--- config.mk ---
export PLATFORM = ihp-sg13g2
export DESIGN_NAME = alu_input_sequencer
export DESIGN_NICKNAME = d
export VERILOG_FILES = /design/src/rtl/alu_input_sequencer.sv
export SDC_FILE = /design/constraint.sdc
export NUM_CORES = 1
export LEC_CHECK = 0
export BUFFER_PORTS_ARGS = -buffer_cell sg13g2_buf_2
export CAP_MARGIN = 25
export CORE_MARGIN = 35
export CORE_UTILIZATION = 58
export CTS_CLUSTER_SIZE = 8
export DETAILED_ROUTE_END_ITERATION = 10
export PLACE_DENSITY = 0.81
export SLEW_MARGIN = 20
export SYNTH_ARGS = -nofsm -noshare
export SYNTH_HDL_FRONTEND = slang
export SYNTH_SLANG_ARGS = --single-unit
--- constraint.sdc ---
create_clock -name clk -period 2.1 [get_ports clk]
set_input_delay 0.315 -clock clk [delete_from_list [all_inputs] [get_ports clk]]
set_output_delay 0.315 -clock clk [all_outputs]
set_load 0.03 [all_outputs]
--- src/rtl/alu_input_sequencer.sv ---
`default_nettype none
// ============================================================================
// Module      : alu_input_sequencer
// Description : Front-end controller for the board ALU. One shared switch
//               bank loads operand A, operand B and the operation code in
//               turn. A debounced "next" button steps the sequence, and a
//               debounced "clear" button restarts it. Once all three values
//               are loaded, the ALU result is registered onto the LEDs.
// Revision    : 1.0 - initial release
// ============================================================================
module alu_input_sequencer #(
    parameter int NB_DATA         = 4,
    parameter int NB_OP           = 6,
    parameter int DEBOUNCE_CYCLES = 1000000
) (
    input  logic               clk,
    input  logic               i_reset,
    input  logic [NB_OP-1:0]   i_sw,
    input  logic               i_btn_next,
    input  logic               i_btn_clear,
    input  logic [NB_DATA-1:0] i_alu_result,
    output logic [NB_DATA-1:0] o_datoA,
    output logic [NB_DATA-1:0] o_datoB,
    output logic [NB_OP-1:0]   o_operation,
    output logic [NB_DATA-1:0] o_leds,
    output logic [1:0]         o_state,
    output logic               o_result_valid
);

    // Counter only needs to hold 0 .. DEBOUNCE_CYCLES-1; the flip happens
    // on the cycle that would have taken it to DEBOUNCE_CYCLES.
    localparam int C_CNT_W = (DEBOUNCE_CYCLES > 1) ? $clog2(DEBOUNCE_CYCLES) : 1;
    localparam logic [C_CNT_W-1:0] C_CNT_LAST = C_CNT_W'(DEBOUNCE_CYCLES - 1);

    // Button index 0 = next, 1 = clear.
    localparam int C_NUM_BTN = 2;

    typedef enum logic [1:0] {
        WAIT_A  = 2'b00,
        WAIT_B  = 2'b01,
        WAIT_OP = 2'b10,
        SHOW    = 2'b11
    } state_t;

    logic [C_NUM_BTN-1:0] btn_raw_w;
    logic [C_NUM_BTN-1:0] btn_pulse_w;

    assign btn_raw_w = {i_btn_clear, i_btn_next};

    // ------------------------------------------------------------------------
    // Per-button conditioning: 2-flop synchronizer, counter debouncer and a
    // rising-edge detector on the debounced level (presses only).
    // ------------------------------------------------------------------------
    generate
        for (genvar g = 0; g < C_NUM_BTN; g++) begin : g_btn
            logic               sync1_q;
            logic               sync2_q;
            logic               deb_q;
            logic               deb_dly_q;
            logic [C_CNT_W-1:0] cnt_q;

            // Synchronize, debounce and delay the debounced level by one cycle.
            always_ff @(posedge clk or posedge i_reset) begin
                if (i_reset) begin
                    sync1_q   <= 1'b0;
                    sync2_q   <= 1'b0;
                    deb_q     <= 1'b0;
                    deb_dly_q <= 1'b0;
                    cnt_q     <= '0;
                end else begin
                    sync1_q   <= btn_raw_w[g];
                    sync2_q   <= sync1_q;
                    deb_dly_q <= deb_q;
                    if (sync2_q != deb_q) begin
                        if (cnt_q == C_CNT_LAST) begin
                            deb_q <= sync2_q;
                            cnt_q <= '0;
                        end else begin
                            cnt_q <= cnt_q + 1'b1;
                        end
                    end else begin
                        cnt_q <= '0;
                    end
                end
            end

            assign btn_pulse_w[g] = deb_q & ~deb_dly_q;
        end
    endgenerate

    logic next_pulse_w;
    logic clear_pulse_w;

    assign next_pulse_w  = btn_pulse_w[0];
    assign clear_pulse_w = btn_pulse_w[1];

    // ------------------------------------------------------------------------
    // Sequencer FSM and the operand / operation / LED registers.
    // ------------------------------------------------------------------------
    state_t             state_q, state_d;
    logic [NB_DATA-1:0] dato_a_q, dato_a_d;
    logic [NB_DATA-1:0] dato_b_q, dato_b_d;
    logic [NB_OP-1:0]   op_q, op_d;
    logic [NB_DATA-1:0] leds_q, leds_d;

    // State and data registers; reset aborts any partial sequence.
    always_ff @(posedge clk or posedge i_reset) begin
        if (i_reset) begin
            state_q  <= WAIT_A;
            dato_a_q <= '0;
            dato_b_q <= '0;
            op_q     <= '0;
            leds_q   <= '0;
        end else begin
            state_q  <= state_d;
            dato_a_q <= dato_a_d;
            dato_b_q <= dato_b_d;
            op_q     <= op_d;
            leds_q   <= leds_d;
        end
    end

    // Next-state and capture logic; clear has priority over next.
    always_comb begin
        state_d  = state_q;
        dato_a_d = dato_a_q;
        dato_b_d = dato_b_q;
        op_d     = op_q;
        leds_d   = leds_q;

        // The ALU only sees registered inputs, so its result is stable here.
        if (state_q == SHOW) begin
            leds_d = i_alu_result;
        end

        if (clear_pulse_w) begin
            state_d  = WAIT_A;
            dato_a_d = '0;
            dato_b_d = '0;
            op_d     = '0;
            leds_d   = '0;
        end else if (next_pulse_w) begin
            case (state_q)
                WAIT_A: begin
                    dato_a_d = i_sw[NB_DATA-1:0];
                    state_d  = WAIT_B;
                end
                WAIT_B: begin
                    dato_b_d = i_sw[NB_DATA-1:0];
                    state_d  = WAIT_OP;
                end
                WAIT_OP: begin
                    op_d    = i_sw;
                    state_d = SHOW;
                end
                default: begin
                    state_d = WAIT_A;
                end
            endcase
        end
    end

    assign o_datoA        = dato_a_q;
    assign o_datoB        = dato_b_q;
    assign o_operation    = op_q;
    assign o_leds         = leds_q;
    assign o_state        = state_q;
    assign o_result_valid = (state_q == SHOW);

endmodule
`default_nettype wire

==> results summary, run 1 <==
CTS built an H-tree with a depth of 4. The finished cells cover 6574 um2. The wire length the detailed router placed on Metal2 came out at 4427 um.

The checks that failed: fanout limit. The net load switching power is 0.3907 mW. Routability-driven placement finished with a final weighted congestion of 0.5332.

The fill cell total of the finished layout came out at 412. The number of antenna violations at the first check in global routing is 0. The worst path in the final design needs a cycle of 1.378 ns, including I/O delays and setup.

The worst hold path belongs to the class in -> reg. Net switching is 14.36% of the power. The number of clock buffers added by TritonCTS is 17. In this run the critical register-to-register path is launched from g_btn[0].cnt_q[1]. The synthesized flop and latch total came out at 68.

The netlist area before placement is 5795 um2. Summed over all layers, the global routing overflow is 0. The clock drives 68 sinks. CTS placed an instance of buf_4 at the clock tree root. Of the total power, the clock network draws 34.6%. The first global-routing pass estimated 15000 um of wire.

In this run the tightest slew margin relative to its limit is 84.95%. Setup repair after global routing left no endpoint under its margin. The flow ran to the end, but the final reports show violations.

The count of mapped cells out of synthesis is 318. STA classifies the critical path endpoint as a flop. For the pin with the worst max-slew slack, the measured transition is 0.3773 ns. The mean routed wirelength per cell came out at 23.91 um.

The routed length on Metal3 is 4642 um. The post-layout instance count excluding filler cells is 385. The TritonCTS clock tree is done. The capture point of the worst reg-to-reg path is g_btn[0].cnt_q[17]. The flop-to-flop setup slack is 0.72 ns. The leakage power summed over all cells came out at 220.0 nW. dfrbpq_1 takes more of the synthesized area than any other cell. The worst register-to-register path has a depth of 4. The detailed-route vias per instance is 6.395. The most used standard cell by instance count after synthesis is dfrbpq_1. The routed design has 9206 um of wire. The instance count along the most critical hold path came out at 1. Timing would allow up to 725.8 MHz. The total power consumption of the routed design is 2.721 mW.

The worst hold path begins at i_btn_next. Input and output buffers added on the ports amount to 34. The design received a total of 0 well taps at floorplan.

For this run, the total global-route usage over all layers was measured as 4.517%. The maximum fanout along the worst path came out at 7. The worst setup path is launched from a flop. The floorplan step defined a core boundary enclosing 9435 um2. The max-fanout violation count is 1. The largest vdd supply drop came out at 2.924 mV. The number of global-route vias before repair is 2465.

Max-cap violations in this run came to 0. The synthesized netlist contains 25 unique library cells. After synthesis, the most frequently instantiated cells are 68 x dfrbpq_1, 32 x nand2_1, 30 x nor2_1, 24 x a21oi_1, 20 x o21ai_1. The antenna cell count came out at 0. The worst setup path is of the reg -> reg kind.

The number of slew-limit violations in the final report is 0. The total placed cells including tap cells is 356. In this run the deepest clock path goes through 2 buffers. The fraction of final layout cells sized beyond drive strength 1 came out at 13.51%. For this design the ratio of total power to cell area is 414.0 nW/um2. The share of power burned in registers is 63.6%.

The biggest cell delay along the critical path is 0.37 ns. The summed negative setup slack over all endpoints is 0 ns. Of the available clock period, the critical path in the final layout requires 65.61%. In this run, post-CTS repair resized a total of 0 instances. The largest net degree at the start of global routing came out at 17. The count of nets left with antenna violations once routing finished came out at 0. The internal portion of total power is 2.330 mW. The die height is 170.0 um. Traced cell by cell, the critical path runs through nand4_1, or4_1, or3_1, a221oi_1. For hold timing, the worst endpoint is g_btn[0].sync1_q. The final number of setup-violating endpoints came out at 0. The number of buffers added to fix hold violations after cts is 0.

For this run, the number of Yosys warnings is 1. The first detailed-routing pass ran for 4 iterations. The clock transition at the register clock pins on the worst setup and hold paths after CTS is 0.03 ns. 35 I/O pins were placed. The portion of total power attributed to combinational logic came out at 1.8%.

The via count came out at 2462. The detailed placer's ending HPWL is 7012 um. The post-detailed-route DRC marker count is 0.

The growth of design area from synthesis to finish is 13.43%. The mean area per synthesized cell is 18.22 um2. The area of placed instances came out at 6116 um2. The detailed router finished its first iteration with 152 violations. The die width came out at 170.0 um.

The routed length on Metal4 is 137 um. By area the synthesized netlist is led by dfrbpq_1 57%, nand2_1 4.0%, nor2_1 3.8%. The final layout contains 389 nets.

The initial core utilization is 61.42%. The register area share after synthesis is 57.48%. The number of failing hold endpoints at the final stage came out at 0. The share of Yosys cell area claimed by the top area cell type came out at 57.48%.

The die footprint came out at 28890 um2. Among all flip-flop cells after synthesis, the most frequent one is dfrbpq_1. For the final database, setup skew stands at 0.004561 ns.

The row count came out at 25. When the netlist entered floorplanning its net count stood at 332. The signal arrival time at the worst endpoint is 1.57 ns. The number of setup buffers added after CTS came out at 0. On the critical path, the stage with the largest delay is an instance of or4_1. The worst endpoint required time is 2.29 ns. For the worst-skew pair, the clock arrives at the later sink with an insertion delay of 0.33 ns.
[metal layers]
layer	vias up	GRT usage, %	part of all wire, %
Metal1	1284	-	-
Metal2	1146	10.41	48
Metal3	32	7.873	50
Metal4	0	0.03072	1.5
Metal5	-	0	0
[logic make-up (layout without fill, tap and decap cells)]
kind of cell	Yosys count	after routing	synth area share, %
muxes	7	7	2.192
xor gates and xnor gates	25	25	6.262
AOI/OAI and AO/OA	49	49	8.140
and+or+nand+nor	144	144	22.89
buffers and inverters	25	92	3.037
DFF	68	68	57.48
[registers in the layout, summed over array words and instances (netlist names)]
| register | flops |
|---|---|
| g_btn.deb_dly_q | 2 |
| g_btn.deb_q | 2 |
| o_state | 2 |
| o_leds | 4 |
| o_operation | 6 |
| g_btn.cnt_q | 40 |
| g_btn.sync1_q | 2 |
| o_datoA | 4 |
| g_btn.sync2_q | 2 |
| o_datoB | 4 |
[worst max-delay path, delay by kind of cell, from the launching register on]
kind / cells / cell delay, ns
flip-flops: 1 / 0.23
AO/OA/AOI/OAI: 1 / 0.12
AND/OR/NAND/NOR: 3 / 0.89
[through the flow]
stage / worst slack [ns] / hold WS (ns) / utilization [%]
2_1_floorplan: 0.3895 / 0.1836 / -
3_3_place_gp: 0.7745 / 0.1851 / 64.83
3_5_place_dp: 0.7311 / 0.1842 / 64.83
4_1_cts: 0.7382 / 0.06006 / 69.67
5_1_grt: 0.5842 / 0.04573 / 69.67
6_report: 0.7223 / 0.07455 / 69.67
[cell usage in the layout (no fill, tap or decap), drive strengths merged]
cell type / count
nor4: 7
dfrbpq: 68
buf: 68
nor3: 7
o21ai: 20
and4: 5
xor2: 12
a221oi: 5
and2: 9
nand2: 32
or4: 2
inv: 24
nand3: 14
nand2b: 10
nand4: 11
or3: 12
nand3b: 2
mux2: 7
nor2: 30
nor2b: 3
a21oi: 24
xnor2: 13
[power by group through the flow]
stage | registers, mW | clock network [mW] | logic [mW]
2_1_floorplan | 1.75 | 0 | 0.0274
6_report | 1.73 | 0.941 | 0.0480
4_1_cts | 1.73 | 0.960 | 0.0488
3_3_place_gp | 1.75 | 0 | 0.0478
5_1_grt | 1.73 | 1.01 | 0.0535
3_5_place_dp | 1.75 | 0 | 0.0484
[how the worst max path moves through the flow]
stage | startpoint | end | slack, ns | depth (start not counted)
5_1_grt | g_btn[0].cnt_q[1] | g_btn[0].cnt_q[16] | 0.58 | 4
6_report | g_btn[0].cnt_q[1] | g_btn[0].cnt_q[17] | 0.72 | 4
2_1_floorplan | i_reset | g_btn[0].cnt_q[0] | 0.39 | 1
3_5_place_dp | g_btn[0].cnt_q[0] | g_btn[0].cnt_q[18] | 0.73 | 4
4_1_cts | g_btn[0].cnt_q[0] | g_btn[0].cnt_q[19] | 0.74 | 4
3_3_place_gp | g_btn[0].cnt_q[0] | g_btn[0].cnt_q[19] | 0.77 | 4
[cell type report]
cell class                      instances  area (um2)  share of cell area, %
Inverter                               12       65.32                 0.9937
Clock buffer                           17       391.9                  5.962
Multi-Input combinational cell        225        2288                  34.81
Timing Repair Buffer                   51       431.8                  6.569
Clock inverter                         12       65.32                 0.9937
Sequential cell                        68        3331                  50.68
Power figures use the tool's default switching activity.
==> run 2: changes to the inputs <==
- clock period: 2.1 -> 1.43 ns (I/O delays scaled with it)
==> results summary, run 2 (synthesis results as in run 1) <==
The flow ran to the end, but the final reports show violations. The checks that failed: fanout limit. The clock latency of the later-clocked register in the worst-skew pair was 0.33 ns (about the same). The initial core utilization came to 61.42% (unchanged). The core box area came to 9435 um2 (unchanged). The fill cell total of the finished layout was 400 (-2.9%).

The fmax is 796.4 MHz. Setup repair after global routing left no endpoint under its margin. The pin slew with the least headroom to its limit was 0.3470 ns (-0.03032 ns). The leakage power summed over all cells came out at 215.0 nW (-2.3%). The root cell of the clock tree is buf_4. TritonCTS built the clock tree. The number of failing hold endpoints at the final stage came out at 0 (unchanged). The final-stage net count is 402 (+3.3%). The fraction of final layout cells sized beyond drive strength 1 was 13.57% (+0.061 points). The number of antenna violations at the first check in global routing was 0 (unchanged). The post-detailed-route DRC marker count came out at 0 (unchanged).

The worst setup path is captured at a primary output. The mean routed wirelength per cell came out at 23.52 um (-1.6%). The clock transition at the register clock pins on the worst setup and hold paths after CTS is 0.03 ns (about the same). From synthesis to final layout, the design area changed by 15.44%. The row count came to 25 (unchanged). The headroom to the max-slew limit is 86.16% (+1.2 points). The maximum fanout along the worst path came out at 6 (-1). The max-fanout violation count is 1 (unchanged).

The number of detailed-route iterations in the first pass came out at 4 (unchanged). The capture point of the critical path is o_result_valid. The antenna cell count came out at 0 (unchanged). The register with the most flip-flops in the final layout is g_btn.cnt_q. The path class of the tightest hold or removal check is in -> reg.

The endpoint identified for the worst register-to-register timing path is g_btn[1].cnt_q[17]. The library cell used most frequently in the layout, excluding fill and tap cells, is dfrbpq_1. The final number of setup-violating endpoints came out at 0 (unchanged). The multi-input gate area in the final layout was 2288 um2 (unchanged). The die footprint came out at 28890 um2 (unchanged). The total of buffers placed on input and output ports was 34 (unchanged). The worst hold path begins at i_alu_result[2]. The areal power density over the cells is 598.5 nW/um2 (+45%).

The flop-to-flop setup slack came out at 0.19 ns (-0.53 ns). The detailed-route vias per instance came to 6.229 (-2.6%). The final global-route overflow total came out at 0 (unchanged). The TritonCTS buffer count is 17 (unchanged). The number of flip-flops in the largest register came out at 40 (unchanged). In this run the worst setup path begins at o_state[0]. The largest net degree at the start of global routing came out at 17 (unchanged).

The area of placed instances came out at 6200 um2 (+1.4%). The part of the cycle the worst path needs came out at 87.81%. The worst endpoint required time came out at 1.22 ns (-1.07 ns). The total power consumption of the routed design came out at 4.003 mW (+47%). The total clock sinks was 68 (unchanged).

The critical path is of the reg -> out type. The first-pass GRT wire length is 15040 um (+0.29%). The sequential standard cell area came to 3331 um2 (unchanged). The summed negative setup slack over all endpoints came out at 0 ns (unchanged). The well tap count is 0 (unchanged). The last weighted congestion value of the routability-driven placer is 0.5362 (+0.56%). The global-route usage over all layers came to 4.548% (+0.031 points). The number of cells upsized or downsized after cts was 0 (unchanged). The die width is 170.0 um (unchanged).

The detailed placer's ending HPWL came out at 7146 um (+1.9%). The depth of the CTS H-tree was 4 (unchanged). The number of top-level pins is 35 (unchanged).

The number of design-rule violations left by the first detailed-router iteration is 99 (-35%). The area of all placed cells without fillers is 6690 um2 (+1.8%). The post-detailed-routing wire length is 9360 um (+1.7%). The number of buffers added to fix hold violations after cts is 2 (+2). The number of slew-limit violations in the final report came out at 0 (unchanged). The final clock skew is 0.004688 ns (+0.0001270 ns). The number of setup buffers added after CTS came out at 0 (unchanged).

The die height is 170.0 um (unchanged). The number of cells traversed by the worst register-to-register path came out at 4 (unchanged). The post-detailed-route count of antenna-violating nets came to 0 (unchanged). The minimum clock period after layout is 1.256 ns. The maximum buffer depth of the clock tree came out at 2 (unchanged).

In this run the critical register-to-register path is launched from g_btn[1].cnt_q[0]. The largest vdd supply drop is 6.649 mV (+130%). The worst setup path is launched from a flop. In the layout the commonest cells are 68 x dfrbpq_1, 35 x buf_2, 32 x nand2_1. The number of global-route vias before repair came out at 2449 (-0.65%). The signal arrival time at the worst endpoint came to 1.04 ns (-0.53 ns). The via count was 2479 (+0.69%). The number of max-capacitance violations reported came out at 0 (unchanged).
## run 2: changes by cell type in the layout (fill, tap and decap cells not counted)
cell and change:
inv_2 +1, buf_1 +10, buf_2 +1, inv_1 -1, dlygate4sd3_1 +2
## run 2: worst min-delay path by stage
stage / cells after the start / slack (ns) / end
finish: 3 / 0.06 / o_leds[2]
global route: 3 / 0.03 / o_leds[2]
CTS: 3 / 0.04 / o_leds[2]
detailed placement: 0 / 0.18 / g_btn[0].sync2_q
global placement: 0 / 0.18 / g_btn[0].sync2_q
floorplan: 0 / 0.18 / g_btn[0].sync2_q
## run 2: per-stage QoR
stage / setup slack, ns / hold slack [ns] / instances / util (%)
finish: 0.1743 / 0.05793 / 398 / 70.90
CTS: 0.1455 / 0.03954 / 398 / 70.90
global placement: 0.2776 / 0.1841 / 367 / 65.71
floorplan: 0.3291 / 0.1836 / 318 / -
detailed placement: 0.2282 / 0.1842 / 367 / 65.71
global route: 0.05300 / 0.02526 / 398 / 70.90
## run 2: critical path: stages, from the launching register on
cell and delay, ns:
dfrbpq_1 0.25, nand2_1 0.17, inv_1 0.14, buf_2 0.15
## run 2: layer usage
| metal | up-vias | track usage [%] | routed length, um | part of all wire, % |
|---|---|---|---|---|
| Metal1 | 1306 | - | - | - |
| Metal2 | 1129 | 11.08 | 4622 | 49 |
| Metal3 | 44 | 7.437 | 4506 | 48 |
| Metal4 | 0 | 0.06144 | 232 | 2.5 |
| Metal5 | - | 0 | 0 | 0 |
## run 2: power by group
group / total, mW / internal, mW / switching [mW]
registers: 2.54 / 2.53 / 0.0123
clock network: 1.38 / 0.866 / 0.515
logic: 0.0782 / 0.0303 / 0.0478
## run 2: cell type report
| cell class | count | share of cell area (%) |
|---|---|---|
| Clock buffer | 17 | 5.858 |
| Inverter | 12 | 1.004 |
| Clock inverter | 12 | 0.9764 |
| Timing Repair Buffer | 64 | 8.164 |
| Multi-Input combinational cell | 225 | 34.20 |
| Sequential cell | 68 | 49.80 |
==> run 3: changes to the inputs <==
- SLEW_MARGIN: 20 -> 5
- clock period: 1.43 -> 1.2 ns (I/O delays scaled with it)
==> results summary, run 3 (synthesis results as in run 1) <==
The final global-route overflow total came out at 0 (unchanged). The TritonCTS buffer count is 17 (unchanged). The initial core utilization came out at 61.42% (unchanged). The post-detailed-routing wire length is 9768 um (+4.4%).

The post-layout instance count excluding filler cells came out at 421 (+5.8%). The worst setup path is of the reg -> reg kind. The number of global-route vias before repair is 2526 (+3.1%).

The well tap count is 0 (unchanged). The run finished, with violations left. The final number of setup-violating endpoints came out at 0 (unchanged). The worst endpoint required time came out at 1.39 ns (+0.17 ns). The element type at the critical path start is a flop.

The clock transition at the register clock pins on the worst setup and hold paths after CTS is 0.03 ns (about the same). CTS placed an instance of buf_4 at the clock tree root. The total clock sinks is 68 (unchanged). The fill cell total of the finished layout is 387 (-3.3%). The number of detailed-route iterations in the first pass is 4 (unchanged). The maximum buffer depth of the clock tree came out at 2 (unchanged). The number of top-level pins is 35 (unchanged). The number of flip-flops in the largest register is 40 (unchanged). The die height came to 170.0 um (unchanged). The headroom to the max-slew limit came out at 91.34% (+5.2 points). The max-fanout violation count was 1 (unchanged). The detailed placer's ending HPWL is 7426 um (+3.9%).

The growth of design area from synthesis to finish came out at 19.00%. In the layout the commonest cells are 66 x dfrbpq_1, 42 x buf_2, 42 x buf_1. The fmax is 890.3 MHz. The routed length on Metal4 was 214 um (-7.8%).

The total placed cells including tap cells came out at 382 (+4.1%). The number of design-rule violations left by the first detailed-router iteration is 187 (+89%). The area of all placed cells without fillers is 6897 um2 (+3.1%). The clock latency of the later-clocked register in the worst-skew pair came to 0.33 ns (about the same). The via count is 2588 (+4.4%). The last weighted congestion value of the routability-driven placer came out at 0.5380 (+0.34%).

The maximum fanout along the worst path came out at 5 (-1). The core box area is 9435 um2 (unchanged). The depth of the CTS H-tree is 4 (unchanged). The pin slew with the least headroom to its limit is 0.2172 ns (-0.1298 ns).

The final clock skew came out at 0.003868 ns (-0.0008204 ns). The TritonCTS clock tree is done. The area of placed instances came out at 6316 um2 (+1.9%).

The part of the cycle the worst path needs is 93.61%. The final-stage net count is 425 (+5.7%). The leakage power summed over all cells came to 205.2 nW (-4.6%). The number of failing hold endpoints at the final stage came out at 0 (unchanged). The worst slack on hold paths came out at 0.02511 ns (-0.03282 ns).

The post-detailed-route DRC marker count is 0 (unchanged). The largest vdd supply drop came out at 4.560 mV (-31%). The signal arrival time at the worst endpoint came out at 1.31 ns (+0.27 ns). The total of buffers placed on input and output ports was 34 (unchanged). The row count is 25 (unchanged). The antenna cell count came out at 0 (unchanged). The wire length the detailed router placed on Metal2 is 4675 um (+1.1%). The die footprint is 28890 um2 (unchanged). The mean routed wirelength per cell came out at 23.20 um (-1.3%). The routed length on Metal3 came out at 4865 um (+8.0%). The global-route usage over all layers came out at 4.599% (+0.051 points). Ranked by flip-flop count, first place goes to g_btn.cnt_q. The die width was 170.0 um (unchanged). The checks that failed: fanout limit. The first-pass GRT wire length is 15340 um (+2.0%). The detailed-route vias per instance came out at 6.147 (-1.3%). The largest net degree at the start of global routing came out at 17 (unchanged). The number of slew-limit violations in the final report is 0 (unchanged). The post-detailed-route count of antenna-violating nets is 0 (unchanged).

The most common library cell in the layout ignoring fill and taps is dfrbpq_1. The total power consumption of the routed design came out at 4.786 mW (+20%). The number of max-capacitance violations reported is 0 (unchanged). The tightest min-delay check is of the in -> reg type. The fraction of final layout cells sized beyond drive strength 1 came out at 15.91% (+2.3 points). The minimum clock period after layout came out at 1.123 ns. The areal power density over the cells was 694.0 nW/um2 (+16%). The number of antenna violations at the first check in global routing came out at 0 (unchanged). The type of destination of the critical path is a flop.
==> run 3: cell types whose count changed in the layout (fill, tap and decap cells not counted), sizes merged <==
| cell | before | now |
|---|---|---|
| buf | 79 | 102 |
==> run 3: worst paths after layout <==
check | cells after the start | slack, ns | startpoint | endpoint
worst max-delay path | 4 | 0.08 | g_btn[0].cnt_q[8] | g_btn[0].cnt_q[17]
worst min-delay path | 3 | 0.03 | i_alu_result[3] | o_leds[3]
worst max register to register | 4 | 0.08 | g_btn[0].cnt_q[8] | g_btn[0].cnt_q[17]
worst min register to register | 0 | 0.19 | g_btn[0].sync1_q | g_btn[0].sync2_q
max in group asynchronous | 4 | 0.71 | i_reset | g_btn[1].cnt_q[10]
min in group asynchronous | 2 | 0.10 | i_reset | g_btn[0].cnt_q[6]
==> run 3: repair_timing <==
item	in CTS	in global routing
setup endpoints to repair	0	10
setup buffers	0	8
gates resized for setup	0	7
endpoints found under the hold margin	2	0
hold buffers	2	0
==> run 3: per-stage QoR <==
step | TNS [ns] | worst slack [ns] | utilization (%)
global placement | 0 | 0.09922 | 66.94
detailed placement | 0 | 0.01737 | 66.94
floorplan | 0 | 0.09911 | -
global route | -0.01982 | -0.009953 | 73.10
finish | 0 | 0.07673 | 73.10
CTS | 0 | 0.008031 | 72.13
==> run 3: area by class of cell <==
type	instances	area, um2	area share, %
flip-flops and latches	68	3335	48.36
multi-input cells	225	2302	33.39
clock buffers	17	391.9	5.683
repair buffers	87	733.0	10.63
inverters	12	68.95	0.9997
clock inverters	12	65.32	0.9471
==> run 3: power by group <==
part	internal [mW]	total, mW	switching, mW
combinational	0.0410	0.107	0.0658
clock	1.03	1.65	0.621
sequential	3.02	3.03	0.00910
total	4.09	4.79	0.696
==> run 3: critical path, stage by stage, from the launching register on <==
cell and delay (ns):
dfrbpq_2 0.20, nand3_1 0.20, or4_1 0.29, or3_1 0.17, a221oi_1 0.13
==> run 3: routing by layer <==
layer,global-route usage [%],part of all wire [%],up-vias
Metal3,8.127,50,67
Metal2,10.49,48,1162
Metal1,-,-,1355
Metal5,0,0.13,-
Metal4,0,2.2,4
